$ cat src/rtl/status_reg_if.sv
`default_nettype none
// ============================================================================
// Module      : status_reg_if
// Description : Status-register port bundle. The control unit and ALU sit on
//               the master side and the status register on the slave side.
// Revision    : 1.0 - initial release
// ============================================================================
interface status_reg_if;

  // Update requests from ALU / control unit
  logic [7:0] st_alu;     // ALU st_out flag vector
  logic       alu_we;     // load st_alu into SREG
  logic [2:0] bit_sel;    // flag index for set/clear
  logic       bit_set;    // set SREG[bit_sel]
  logic       bit_clr;    // clear SREG[bit_sel]
  logic       int_entry;  // interrupt accepted: push, clear I
  logic       int_ret;    // return from interrupt: pop, set I

  // Branch condition query
  logic [2:0] cond_sel;   // flag index tested
  logic       cond_val;   // required flag value

  // Status register responses
  logic [7:0] sreg;       // current flags, feeds ALU st_in
  logic       cond_true;  // sreg[cond_sel] == cond_val
  logic [1:0] depth;      // shadow stack occupancy 0..2
  logic       ovf;        // sticky push-at-full
  logic       unf;        // sticky pop-at-empty

  modport master (
    output st_alu, alu_we, bit_sel, bit_set, bit_clr, int_entry, int_ret,
    output cond_sel, cond_val,
    input  sreg, cond_true, depth, ovf, unf
  );

  modport slave (
    input  st_alu, alu_we, bit_sel, bit_set, bit_clr, int_entry, int_ret,
    input  cond_sel, cond_val,
    output sreg, cond_true, depth, ovf, unf
  );

endinterface
`default_nettype wire

$ cat src/rtl/status_reg.sv
`default_nettype none
// ============================================================================
// Module      : status_reg
// Description : Processor status register (SREG). Captures ALU flags, runs
//               flag set/clear, saves/restores flags across interrupts via a
//               two-deep shadow stack and evaluates branch conditions.
// Revision    : 1.0 - initial release
// ============================================================================
module status_reg (
  input  logic          clk,
  input  logic          reset,
  status_reg_if.slave   bus
);

  // Position of the global interrupt-enable flag within SREG
  localparam int unsigned c_IF = 7;

  localparam logic [1:0] c_DEPTH_EMPTY = 2'd0;
  localparam logic [1:0] c_DEPTH_ONE   = 2'd1;
  localparam logic [1:0] c_DEPTH_FULL  = 2'd2;

  logic [7:0] r_sreg;
  logic [7:0] r_sh0;     // bottom shadow entry
  logic [7:0] r_sh1;     // top shadow entry when two are stacked
  logic [1:0] r_depth;
  logic       r_ovf;
  logic       r_unf;

  logic [7:0] w_top;

  // Entry that a return would restore: sh1 when two are stacked, else sh0
  assign w_top = (r_depth == c_DEPTH_FULL) ? r_sh1 : r_sh0;

  // Single update source per cycle, fixed priority:
  // int_entry > int_ret > bit_set/bit_clr > alu_we
  always_ff @(posedge clk or posedge reset) begin
    if (reset) begin
      r_sreg  <= 8'h00;
      r_sh0   <= 8'h00;
      r_sh1   <= 8'h00;
      r_depth <= c_DEPTH_EMPTY;
      r_ovf   <= 1'b0;
      r_unf   <= 1'b0;
    end else if (bus.int_entry) begin
      // Save pre-edge flags; a full stack keeps its contents and flags ovf
      if (r_depth == c_DEPTH_EMPTY) begin
        r_sh0   <= r_sreg;
        r_depth <= c_DEPTH_ONE;
      end else if (r_depth == c_DEPTH_ONE) begin
        r_sh1   <= r_sreg;
        r_depth <= c_DEPTH_FULL;
      end else begin
        r_ovf   <= 1'b1;
      end
      r_sreg[c_IF] <= 1'b0;
    end else if (bus.int_ret) begin
      // Restore saved flags with interrupts re-enabled; empty pop flags unf
      if (r_depth == c_DEPTH_EMPTY) begin
        r_unf <= 1'b1;
      end else begin
        r_sreg       <= w_top;
        r_sreg[c_IF] <= 1'b1;
        r_depth      <= r_depth - 2'd1;
      end
    end else if (bus.bit_clr) begin
      // Clear takes precedence when set and clear arrive together
      r_sreg[bus.bit_sel] <= 1'b0;
    end else if (bus.bit_set) begin
      r_sreg[bus.bit_sel] <= 1'b1;
    end else if (bus.alu_we) begin
      r_sreg <= bus.st_alu;
    end
  end

  assign bus.sreg      = r_sreg;
  assign bus.depth     = r_depth;
  assign bus.ovf       = r_ovf;
  assign bus.unf       = r_unf;
  // Branch test looks only at the registered flags
  assign bus.cond_true = (r_sreg[bus.cond_sel] == bus.cond_val);

endmodule
`default_nettype wire

$ cat src/flat_wrapper.sv
// flat-port wrapper written by rule: the top's interface ports become plain ports
module status_reg_flat 
  (clk, reset, bus_st_alu, bus_alu_we, bus_bit_sel, bus_bit_set, bus_bit_clr, bus_int_entry, bus_int_ret, bus_cond_sel, bus_cond_val, bus_sreg, bus_cond_true, bus_depth, bus_ovf, bus_unf);
  status_reg_if bus_i ();
  input  logic clk;
  input  logic reset;
  input wire logic [$bits(bus_i.st_alu)-1:0] bus_st_alu;
  input wire logic [$bits(bus_i.alu_we)-1:0] bus_alu_we;
  input wire logic [$bits(bus_i.bit_sel)-1:0] bus_bit_sel;
  input wire logic [$bits(bus_i.bit_set)-1:0] bus_bit_set;
  input wire logic [$bits(bus_i.bit_clr)-1:0] bus_bit_clr;
  input wire logic [$bits(bus_i.int_entry)-1:0] bus_int_entry;
  input wire logic [$bits(bus_i.int_ret)-1:0] bus_int_ret;
  input wire logic [$bits(bus_i.cond_sel)-1:0] bus_cond_sel;
  input wire logic [$bits(bus_i.cond_val)-1:0] bus_cond_val;
  output wire logic [$bits(bus_i.sreg)-1:0] bus_sreg;
  output wire logic [$bits(bus_i.cond_true)-1:0] bus_cond_true;
  output wire logic [$bits(bus_i.depth)-1:0] bus_depth;
  output wire logic [$bits(bus_i.ovf)-1:0] bus_ovf;
  output wire logic [$bits(bus_i.unf)-1:0] bus_unf;
  assign bus_i.st_alu = bus_st_alu;
  assign bus_i.alu_we = bus_alu_we;
  assign bus_i.bit_sel = bus_bit_sel;
  assign bus_i.bit_set = bus_bit_set;
  assign bus_i.bit_clr = bus_bit_clr;
  assign bus_i.int_entry = bus_int_entry;
  assign bus_i.int_ret = bus_int_ret;
  assign bus_i.cond_sel = bus_cond_sel;
  assign bus_i.cond_val = bus_cond_val;
  assign bus_sreg = bus_i.sreg;
  assign bus_cond_true = bus_i.cond_true;
  assign bus_depth = bus_i.depth;
  assign bus_ovf = bus_i.ovf;
  assign bus_unf = bus_i.unf;
  status_reg u_core (.clk(clk), .reset(reset), .bus(bus_i));
endmodule
$ cat config.mk
export PLATFORM = ihp-sg13g2
export DESIGN_NAME = status_reg_flat
export DESIGN_NICKNAME = d
export VERILOG_FILES = /design/src/rtl/status_reg_if.sv /design/src/rtl/status_reg.sv /design/src/flat_wrapper.sv
export SDC_FILE = /design/constraint.sdc
export NUM_CORES = 1
export LEC_CHECK = 0
export BUFFER_PORTS_ARGS = -buffer_cell sg13g2_buf_2
export CORE_MARGIN = 24
export CORE_UTILIZATION = 40
export DETAILED_ROUTE_END_ITERATION = 10
export SYNTH_ARGS = -nofsm -noshare
export SYNTH_HDL_FRONTEND = slang
export SYNTH_SLANG_ARGS = --single-unit
$ cat constraint.sdc
create_clock -name clk -period 1.2 [get_ports clk]
set_input_delay 0.24 -clock clk [delete_from_list [all_inputs] [get_ports clk]]
set_output_delay 0.24 -clock clk [all_outputs]
set_load 0.01 [all_outputs]
# After elaboration in Yosys (flattened, before gate mapping)
# Cells that the tools add are included.
[op_classes]
addsub = 1
order_cmp = 3
eq_ne = 7
mux = 16
bitwise_logic = 6
reduce_logical = 12
[op_table]
columns = ["operator", "n"]
rows = [
  ["2-to-1 mux 8 bit", 5],
  ["AND reduction 3 bit", 5],
  ["2-to-1 mux 2 bit", 5],
  ["bitwise AND 8 bit", 1],
  ["less-than comparator 3 x 4 -> 1 bit (second input constant)", 2],
  ["inverter 8 bit", 1],
  ["bitwise OR 8 bit", 1],
  ["2-to-1 mux 7 bit", 1],
  ["nonzero test 5 bit", 1],
  ["inequality test 2 bit (second input constant)", 2],
  ["AND reduction 2 bit", 2],
  ["nonzero test 4 bit", 1],
  ["binary-select mux 1 bit (select 3 bit)", 1],
  ["demux 1 bit (select 3 bit)", 1],
  ["greater-or-equal comparator 3 x 1 -> 1 bit (second input constant)", 1],
  ["2-to-1 mux 1 bit", 3],
  ["inequality test 3 x 1 -> 1 bit (second input constant)", 1],
  ["inequality test 3 bit (second input constant)", 1],
  ["inverter 1 bit", 3],
  ["equality test 2 x 1 -> 1 bit (second input constant)", 1],
  ["equality test 2 bit (second input constant)", 1],
  ["logical NOT 2 bit", 1],
  ["nonzero test 2 bit", 1],
  ["subtractor 2 x 1 -> 2 bit (second input constant)", 1],
  ["2 further kinds", 2],
]
[totals]
reg_bits = 26
in_bits = 22
wordCells = 52

# Depth between registers and ports, before layout
# Gate-level depths: netlist of run 1.
[depth]
depth_word = 9
depth_mapped = 6
mapped_depth_nobuf = 4

# Worst setup path after synthesis of run 1
# Ideal clock, no wire load.
[synth_path]
kind = "register -> register"
startpoint = "register u_core.r_depth[0], in the netlist u_core.bus.depth[0]"
endpoint = "register u_core.r_sreg[2], in the netlist u_core.bus.sreg[2]"
arrival_time_ps = 849
setup_slack_ps = 234
path_stages_with_launch = 6
n_path_buf = 1
cell_sequence = "dfrbpq_1 nand2b_1 buf_4 mux2_1 a221oi_1 a21o_1"
[synth_via]
elab_chain_cells = 4
word_cells_on_any_way = 7
cone_classes = "2 x eq/ne; 3 x mux; 2 x reduce/logical"
[synth_rtl]
columns = ["item", "line", "rtl"]
rows = [
  ["start, declared", "status_reg.sv:25", "logic [1:0] r_depth;"],
  ["start signal, assigned", "status_reg.sv:41", "r_depth <= c_DEPTH_EMPTY;"],
  ["start signal, assigned", "status_reg.sv:48", "r_depth <= c_DEPTH_ONE;"],
  ["start signal, assigned", "status_reg.sv:51", "r_depth <= c_DEPTH_FULL;"],
  ["equality test 2 bit", "status_reg.sv:32", "assign w_top = (r_depth == c_DEPTH_FULL) ? r_sh1 : r_sh0;"],
  ["2-to-1 mux 7 bit", "status_reg.sv:32", ""],
  ["2-to-1 mux 8 bit", "status_reg.sv:58", "if (r_depth == c_DEPTH_EMPTY) begin"],
  ["2-to-1 mux 8 bit", "status_reg.sv:56", "end else if (bus.int_ret) begin"],
  ["end signal, assigned", "status_reg.sv:61", "r_sreg <= w_top;"],
  ["end signal, assigned", "status_reg.sv:71", "r_sreg <= bus.st_alu;"],
  ["end, declared", "status_reg.sv:22", "logic [7:0] r_sreg;"],
]
# Several ways; a longest one is shown, not always the timed one. The select of a mux whose other input is x is not followed.
# A chain may end at the register's enable or synchronous reset.

# Worst setup path after layout of run 1
[layout_path]
startpoint = "register u_core.r_sreg[2], in the netlist u_core.bus.sreg[2]"
endpoint = "output port bus_cond_true"
[layout_via]
elab_chain_cells = 3
[layout_rtl]
columns = ["item", "line", "rtl"]
rows = [
  ["binary-select mux 1 bit (select 3 bit)", "status_reg.sv:80", "assign bus.cond_true = (r_sreg[bus.cond_sel] == bus.cond_val);"],
  ["2-to-1 mux 1 bit (not written as such)", "status_reg.sv:80", ""],
  ["equality test 1 bit", "status_reg.sv:80", ""],
  ["end, declared", "flat_wrapper.sv:17", "output wire logic [$bits(bus_i.cond_true)-1:0] bus_cond_true;"],
]
# Every way passes these cells. The select of a mux whose other input is x is not followed.

==> results list, run 1 <==
* Xor-xnor portion of the synthesized cell area: less than 1%
* Area overhead of the layout relative to synthesis: 17.7%
- Post-Place Cells: approximately 220
* Total inserted antenna cells: 0
- The tool flagged a number of max-cap violations equal to 0.
- In the synthesized netlist, the number of instances is 178.
- In this run the worst setup path terminates at bus_cond_true.
- STA puts the critical path data required time at 960 ps.
* Effective utilization at floorplan: between 40% and 50%
* Num ports: 35
- Unrepaired setup endpoints after global routing: true
- Kind of end point of the critical path: output port
- At the end of routability-driven placement, the weighted congestion stood at approximately 0.54.
* First-pass iteration count of the detailed router: 4
- The number of max-fanout violations in the final report was 0.
- Each instance of the synthesized netlist takes up on average 16.3 sq um.
- Area of placed instances: around 3200 sq um
- Count of filler cells inserted in the layout: about 420
* Antenna violations before repair: 0
- Dividing the detail-routed wire length by the instance count gives approximately 25 um.
- Summed over all nets, the half-perimeter wirelength after detailed placement is approximately 4.8 mm.
- Number of hold buffers added after CTS: 0
* Synth top area cells: sg13g2_dfrbpq_1, sg13g2_mux2_1, sg13g2_o21ai_1
* Leading post-synthesis cells by instance count: sg13g2_dfrbpq_1, sg13g2_o21ai_1, sg13g2_inv_1
- Summing the areas of all compound-gate instances in the mapped netlist gives about 17% of the synthesized area.
- I/O Buffers: 34
- Worst min-delay path category: in2reg
* Net switching power: slightly below 900 uW
* Sequential cell area: ~1300 sq um
- Final wirelength: 5.93 mm
* Worst setup path start: u_core.bus.sreg[2]
* Netlist cell types: 27
* Ratio of cells with drive above 1 in the final layout: between 20% and 30%
* IR drop worst, VDD: around 4.0 mV
- In this run, synthesis produced a sequential element count of 26.
- TritonCTS built the clock tree.
- Final setup violation count: 0
- Synthesized netlist net count: 200
- Detailed routing inserted a total of between 1k and 1.5k vias.
- In this run, the number of DRC markers left after iteration 0 of detailed routing was 66.
- Normalized max-slew margin: about 92%
- Total number of nets in the final design: between 200 and 300
* Leakage Power: 222 nW
- After clock tree synthesis, the clock-pin slew on the worst setup and hold paths is 50 ps.
* Via-to-Cell Ratio: between 6 and 7
- The worst setup path is of the reg2out kind.
- The detail route stage leaves a number of antenna-violating nets equal to 0.
- The first global-routing pass estimated between 9 and 10 mm of wire.
* RR Endpoint: u_core.r_sh0[1]
* Period minus WS final: roughly 1200 ps
* Multiplexer share of the synthesized area: 12.0%
- Yosys synthesis warning count: 1
- Sequential area share after synthesis: between 40% and 50%
- Clock tree synthesis found a total of 26 sinks.
- Leading cell type by number of instances after synthesis: sg13g2_dfrbpq_1
- The final critical path takes up between 90% and 100% of the cycle.
- Number of global-route vias before repair: between 1.5k and 2k
* Share of Yosys cell area claimed by the top area cell type: ~44%
- Summing the areas of all and, or, nand and nor instances in the mapped netlist gives about 19% of the synthesized area.
- The clock arrives with approximately 3.9 ps of skew.
- Proportion of total power due to net switching: between 20% and 30%
- Arrival @ worst endpoint: around 900 ps
- For the pin with the worst max-slew slack, the measured transition is 196 ps.
* All-Layer GR Usage: 4.66%
- Number of buffers created by CTS: 5
- The die covers ~18000 sq um.
- For this run the aggregate overflow at the end of global routing stands at 0.
* Final Hold Viols: 0
- R2r worst-path depth: 4
* Final slew viol count: 0
- Die W: approximately 130 um
- For this design the ratio of total power to cell area is ~960 nW/um^2.
* Slack of the worst reg-to-reg path: approximately 190 ps
* Int Power: around 2.4 mW
- After synthesis, the largest family of logic cells by area is simple AND/OR/NAND/NOR gates.
* Vertical die dimension: around 130 um
- Final instance area: approximately 3400 sq um
- TAP cells: 0
* Deepest clock path buffer count: 2
* Startpoint of the worst-slack reg-to-reg timing path: u_core.bus.depth[1]
- Residual DRC: 0
- Entering global routing, the biggest net connects 9 pins.
- Combinational share of power: 33.8%
* Layout Cells excl Fill: ~240
- Biggest area consumer among synthesized cells: sg13g2_dfrbpq_1
* Main flop type after synthesis: sg13g2_dfrbpq_1
- Clock group share of total power: approximately a tenth
- In this run the standard cell core region covers 6740 sq um.
- Summing all multi-input logic gate instances after layout gives roughly 1400 sq um.
* Worst-path maximum fanout: 3
* Clock network latency to the later pin of the worst-skew pair: 200 ps
* Upper clock frequency limit: a little under 900 MHz
- The flow ran to the end, and the final reports show no timing, DRC or antenna violations.
- Startpoint types: flip-flop
- Sequential cells burn between 50% and 60% of the power.
- Clock tree root driver cell: sg13g2_buf_4
- Total standard cell area after synthesis: 2890 sq um
* CTS H-Tree Depth: 2
- In this run the core area contains 21 standard-cell rows.
## per-stage QoR
| stage | total power, mW | util (%) | setup WS [ps] | TNS (ps) | hold slack [ps] |
|---|---|---|---|---|---|
| 2_1_floorplan | 2.49 | - | 234 | 0 | 262 |
| 3_5_place_dp | 2.84 | 47.9 | 96.9 | 0 | 277 |
| 6_report | 3.25 | 50.5 | 48.4 | 0 | 252 |
| 4_1_cts | 3.20 | 49.2 | 3.45 | 0 | 242 |
| 5_1_grt | 3.47 | 50.5 | -23.6 | -23.6 | 252 |
| 3_3_place_gp | 2.82 | 47.9 | 132 | 0 | 270 |
## registers in the layout (all words and copies together), names as in the netlist
signal and cells:
u_core.bus.ovf 1, u_core.bus.depth 2, u_core.bus.sreg 8, u_core.bus.unf 1, u_core.r_sh1 7, u_core.r_sh0 7
## power by group through the flow
stage | sequential (mW) | clock, mW | combinational [mW]
after floorplan | 1.82 | 0 | 0.671
after global placement | 1.83 | 0 | 0.983
after detailed placement | 1.84 | 0 | 0.999
after CTS | 1.83 | 0.361 | 1.01
after global routing | 1.83 | 0.396 | 1.24
final | 1.81 | 0.349 | 1.10
## placed cells by master (no fill, tap or decap), types with 5 or more instances in the layout
cell type        netlist  routed
sg13g2_a21oi_1         8       8
sg13g2_a221oi_1        7       7
sg13g2_buf_1           3      29
sg13g2_buf_2           5      38
sg13g2_buf_4           2       5
sg13g2_dfrbpq_1       26      18
sg13g2_dfrbpq_2        0       8
sg13g2_inv_1          17      19
sg13g2_mux2_1         15      15
sg13g2_nand2_1        11      11
sg13g2_nand2b_1       11      11
sg13g2_nand3b_1        5       5
sg13g2_nor2_1          8       8
sg13g2_nor2b_1         7       7
sg13g2_o21ai_1        24      24
## logic make-up (layout without fill, tap and decap cells)
kind of cell	count (synthesis)	in the layout
flip-flops	26	26
buffers and inverters	28	91
multiplexers	17	17
XOR/XNOR	1	1
AND/OR/NAND/NOR	59	59
AO/OA/AOI/OAI	47	47
## worst min path at each step
stage	cells past startpoint	slack, ps	endpoint	start
floorplan	2	260	u_core.r_sh1[1]	u_core.r_sh1[1]
global placement	2	270	u_core.r_sh1[4]	u_core.r_sh1[4]
detailed placement	1	280	u_core.bus.unf	u_core.bus.unf
CTS	2	240	u_core.bus.sreg[7]	bus_int_entry
global route	2	250	u_core.bus.sreg[7]	bus_int_entry
finish	2	250	u_core.bus.sreg[7]	bus_int_entry
## cell type report
cell class / count / share of cell area (%)
clock inverters: 2 / 0.320
inverters: 17 / 2.72
clock buffers: 5 / 2.13
multi-input cells: 124 / 40.7
repair buffers: 67 / 16.3
flip-flops and latches: 26 / 37.8
## metal layers
| metal | vias up | track usage, % | wire length [um] |
|---|---|---|---|
| Metal1 | 770 | - | - |
| Metal3 | 23 | 8.35 | 2940 |
| Metal2 | 690 | 10.5 | 2880 |
| Metal5 | - | 0 | 0 |
| Metal4 | 0 | 0.0260 | 117 |
## what timing repair did
action,4_1_cts,5_1_grt
endpoints found under the setup margin,1,1
pin swaps,0,1
resized for setup,3,5
setup buffers,0,11
cloned,0,0
## critical path: stages (launching register included)
cell and delay [ps]:
sg13g2_dfrbpq_2 200, sg13g2_mux4_1 190, sg13g2_mux2_1 130, sg13g2_xnor2_1 100, sg13g2_buf_2 90
Note: power is estimated with default switching activity, not from simulation.
==> run 2, diff against run 1 <==
Settings changed: CELL_PAD_IN_SITES_DETAIL_PLACEMENT set to 1, CELL_PAD_IN_SITES_GLOBAL_PLACEMENT set to 2, CORE_UTILIZATION 40 to 36, CTS_CLUSTER_SIZE set to 5, PLACE_DENSITY_LB_ADDON set to 0.1.
==> results list, run 2 (same netlist as run 1, synthesis figures left out) <==
- Upper clock frequency limit: 876 MHz (was 868 MHz)
- Total core area: 7760 sq um (was 6740 sq um)
- The clock sink total is 26 (unchanged).
- The number of I/O pins was 35 (unchanged).
- Data required time of the critical path: 960 ps (about the same)
* Vertical die dimension: 138 um (was 133 um)
- The fraction of layout cells with a size suffix above 1 is 21.5% (was 22.0%).
* Antenna violations before repair: 0 (unchanged)
- The number of global-route vias before repair is 1572 (was 1548).
- The path type of the worst min-delay path is in2reg (unchanged).
- Final wirelength: 6.79 mm (was 5.93 mm)
* Per-cell routed wire length: 28.7 um (was 24.6 um)
- Result of the run: finished clean (unchanged)
- Max-cap violation count: 0 (unchanged)
- The measured slew at the worst slew-check pin was 270 ps (was 196 ps).
* Initial detailed-routing violation count: 75 (was 66)
- The max-slew violation count was 0 (unchanged).
* Kind of end point of the critical path: output port (unchanged)
- The H-tree level count was 2 (unchanged).
* Category of the most critical setup path: reg2out (unchanged)
- The final estimated routing congestion in global placement is 0.567 (was 0.538).
* Area overhead of the layout relative to synthesis: 16.6% (was 17.7%)
- Normalized max-slew margin: 89.2% (was 92.2%)
* Startpoint types: flip-flop (unchanged)
- The row count is 23 (was 21).
- Most common cell after layout, fill and taps aside: sg13g2_buf_2 (unchanged)
- Routed via count: 1435 (was 1483)
* First-pass iteration count of the detailed router: 4 (unchanged)
- Deepest clock path buffer count: 2 (unchanged)
- The largest net degree at the start of global routing is 9 (unchanged).
- Final clock period utilization by the worst path: 95.1% (was 96.0%)
* Total overflow reported by the global router: 0 (unchanged)
- Worst Clk Skew: 4.45 ps (was 3.92 ps)
- The total of buffers placed on input and output ports came to 34 (unchanged).
* Via-to-Cell Ratio: 6.05 (was 6.15)
* Max-fanout violation count: 0 (unchanged)
- Die W: 138 um (was 133 um)
- The overall power after layout came to 3.26 mW (was 3.25 mW).
* Arrival @ worst endpoint: 900 ps (was 910 ps)
* Die area: 19000 sq um (was 17700 sq um)
* Unrepaired setup endpoints after global routing: true (unchanged)
- Clock transition at the registers of the reported paths: 50 ps (about the same)
- Most used cells in the layout excluding fill and tap cells: sg13g2_buf_2, sg13g2_buf_1, sg13g2_o21ai_1, sg13g2_inv_1, sg13g2_dfrbpq_1 (unchanged)
* TAP cells: 0 (unchanged)
- The count of inserted antenna diode cells was 0 (unchanged).
- The TritonCTS clock tree is done (unchanged).
- The initial cell density of the core came to 37.3% (was 42.9%).
* Clock network latency to the later pin of the worst-skew pair: 200 ps (about the same)
* All-Layer GR Usage: 4.94% (was 4.66%)
* Final instance area: 3370 sq um (was 3410 sq um)
* Worst-path maximum fanout: 3 (unchanged)
- Number of buffers created by CTS: 5 (unchanged)
- The worst supply voltage drop on vdd came to 7.72 mV (was 4.00 mV).
* Final Hold Viols: 0 (unchanged)
- Max reg flops: 8 (unchanged)
- The post-route core utilization is 43.5% (was 50.5%).
* Clock tree root driver cell: sg13g2_buf_4 (unchanged)
* Final antenna-violating net count: 0 (unchanged)
- Residual DRC: 0 (unchanged)
* Area of placed instances: 3230 sq um (about the same)
- HPWL reported at the end of detailed placement: 5.57 mm (was 4.75 mm)
- The global-route wire length before repair was 10.4 mm (was 9.33 mm).
- The number of nets in the layout was 259 (was 263).
* Period minus WS final: 1140 ps (was 1150 ps)
* Final setup violation count: 0 (unchanged)
- The areal power density over the cells came to 965 nW/um^2 (was 955 nW/um^2).
* Leakage Power: 268 nW (was 222 nW)
run 2: cell count changes in the layout (fill, tap and decap cells not counted):
cell             before  now
sg13g2_dfrbpq_2       8    7
sg13g2_buf_1         29   26
sg13g2_buf_2         38   37
sg13g2_dfrbpq_1      18   19
run 2: cell type report:
class                      instances  area [sq um]
fill                             560          4390
multi-input combinational        124          1390
sequential                        26          1290
timing repair buffer              63           524
inverter                          17          92.5
clock buffer                       5          72.6
clock inverter                     2          10.9
run 2: metal layers:
| layer | routed length, um | up-vias | track usage, % |
|---|---|---|---|
| Metal5 | 0 | - | 0 |
| Metal4 | 49 | 0 | 0 |
| Metal3 | 3110 | 8 | 7.77 |
| Metal2 | 3640 | 668 | 12.6 |
| Metal1 | - | 759 | - |
run 2: final timing paths:
kind	startpoint	end	slack [ps]	cells past startpoint
worst max-delay path	u_core.bus.sreg[7]	bus_cond_true	60	4
worst min-delay path	bus_int_entry	u_core.bus.ovf	290	2
worst max register to register	u_core.bus.depth[0]	u_core.bus.sreg[5]	120	5
worst min register to register	u_core.r_sh1[4]	u_core.r_sh1[4]	290	2
max in group asynchronous	reset	u_core.r_sh1[5]	540	3
min in group asynchronous	reset	u_core.r_sh0[1]	410	2
run 2: power breakdown:
part | switching [mW] | internal [mW]
clock | 0.188 | 0.159
combinational | 0.543 | 0.545
sequential | 0.159 | 1.66
total | 0.890 | 2.36
run 2: critical path, cell delays in order, from the launching register on:
cell	delay, ps
sg13g2_dfrbpq_2	200
sg13g2_mux4_1	200
sg13g2_mux2_1	120
sg13g2_xnor2_1	90
sg13g2_buf_2	90
run 2: repair_timing:
action                                  CTS  global route
setup buffers                             0             7
gates resized for setup                   1             6
hold buffers                              0             0
endpoints found under the setup margin    1             1
run 2: stage by stage:
step	std cells	hold slack, ps	TNS (ps)	worst slack, ps
final	237	289	0	58.4
after global routing	237	274	-10.5	-10.5
after CTS	230	279	0	4.88
after detailed placement	223	276	0	110
after global placement	223	272	0	129
after floorplan	178	262	0	234
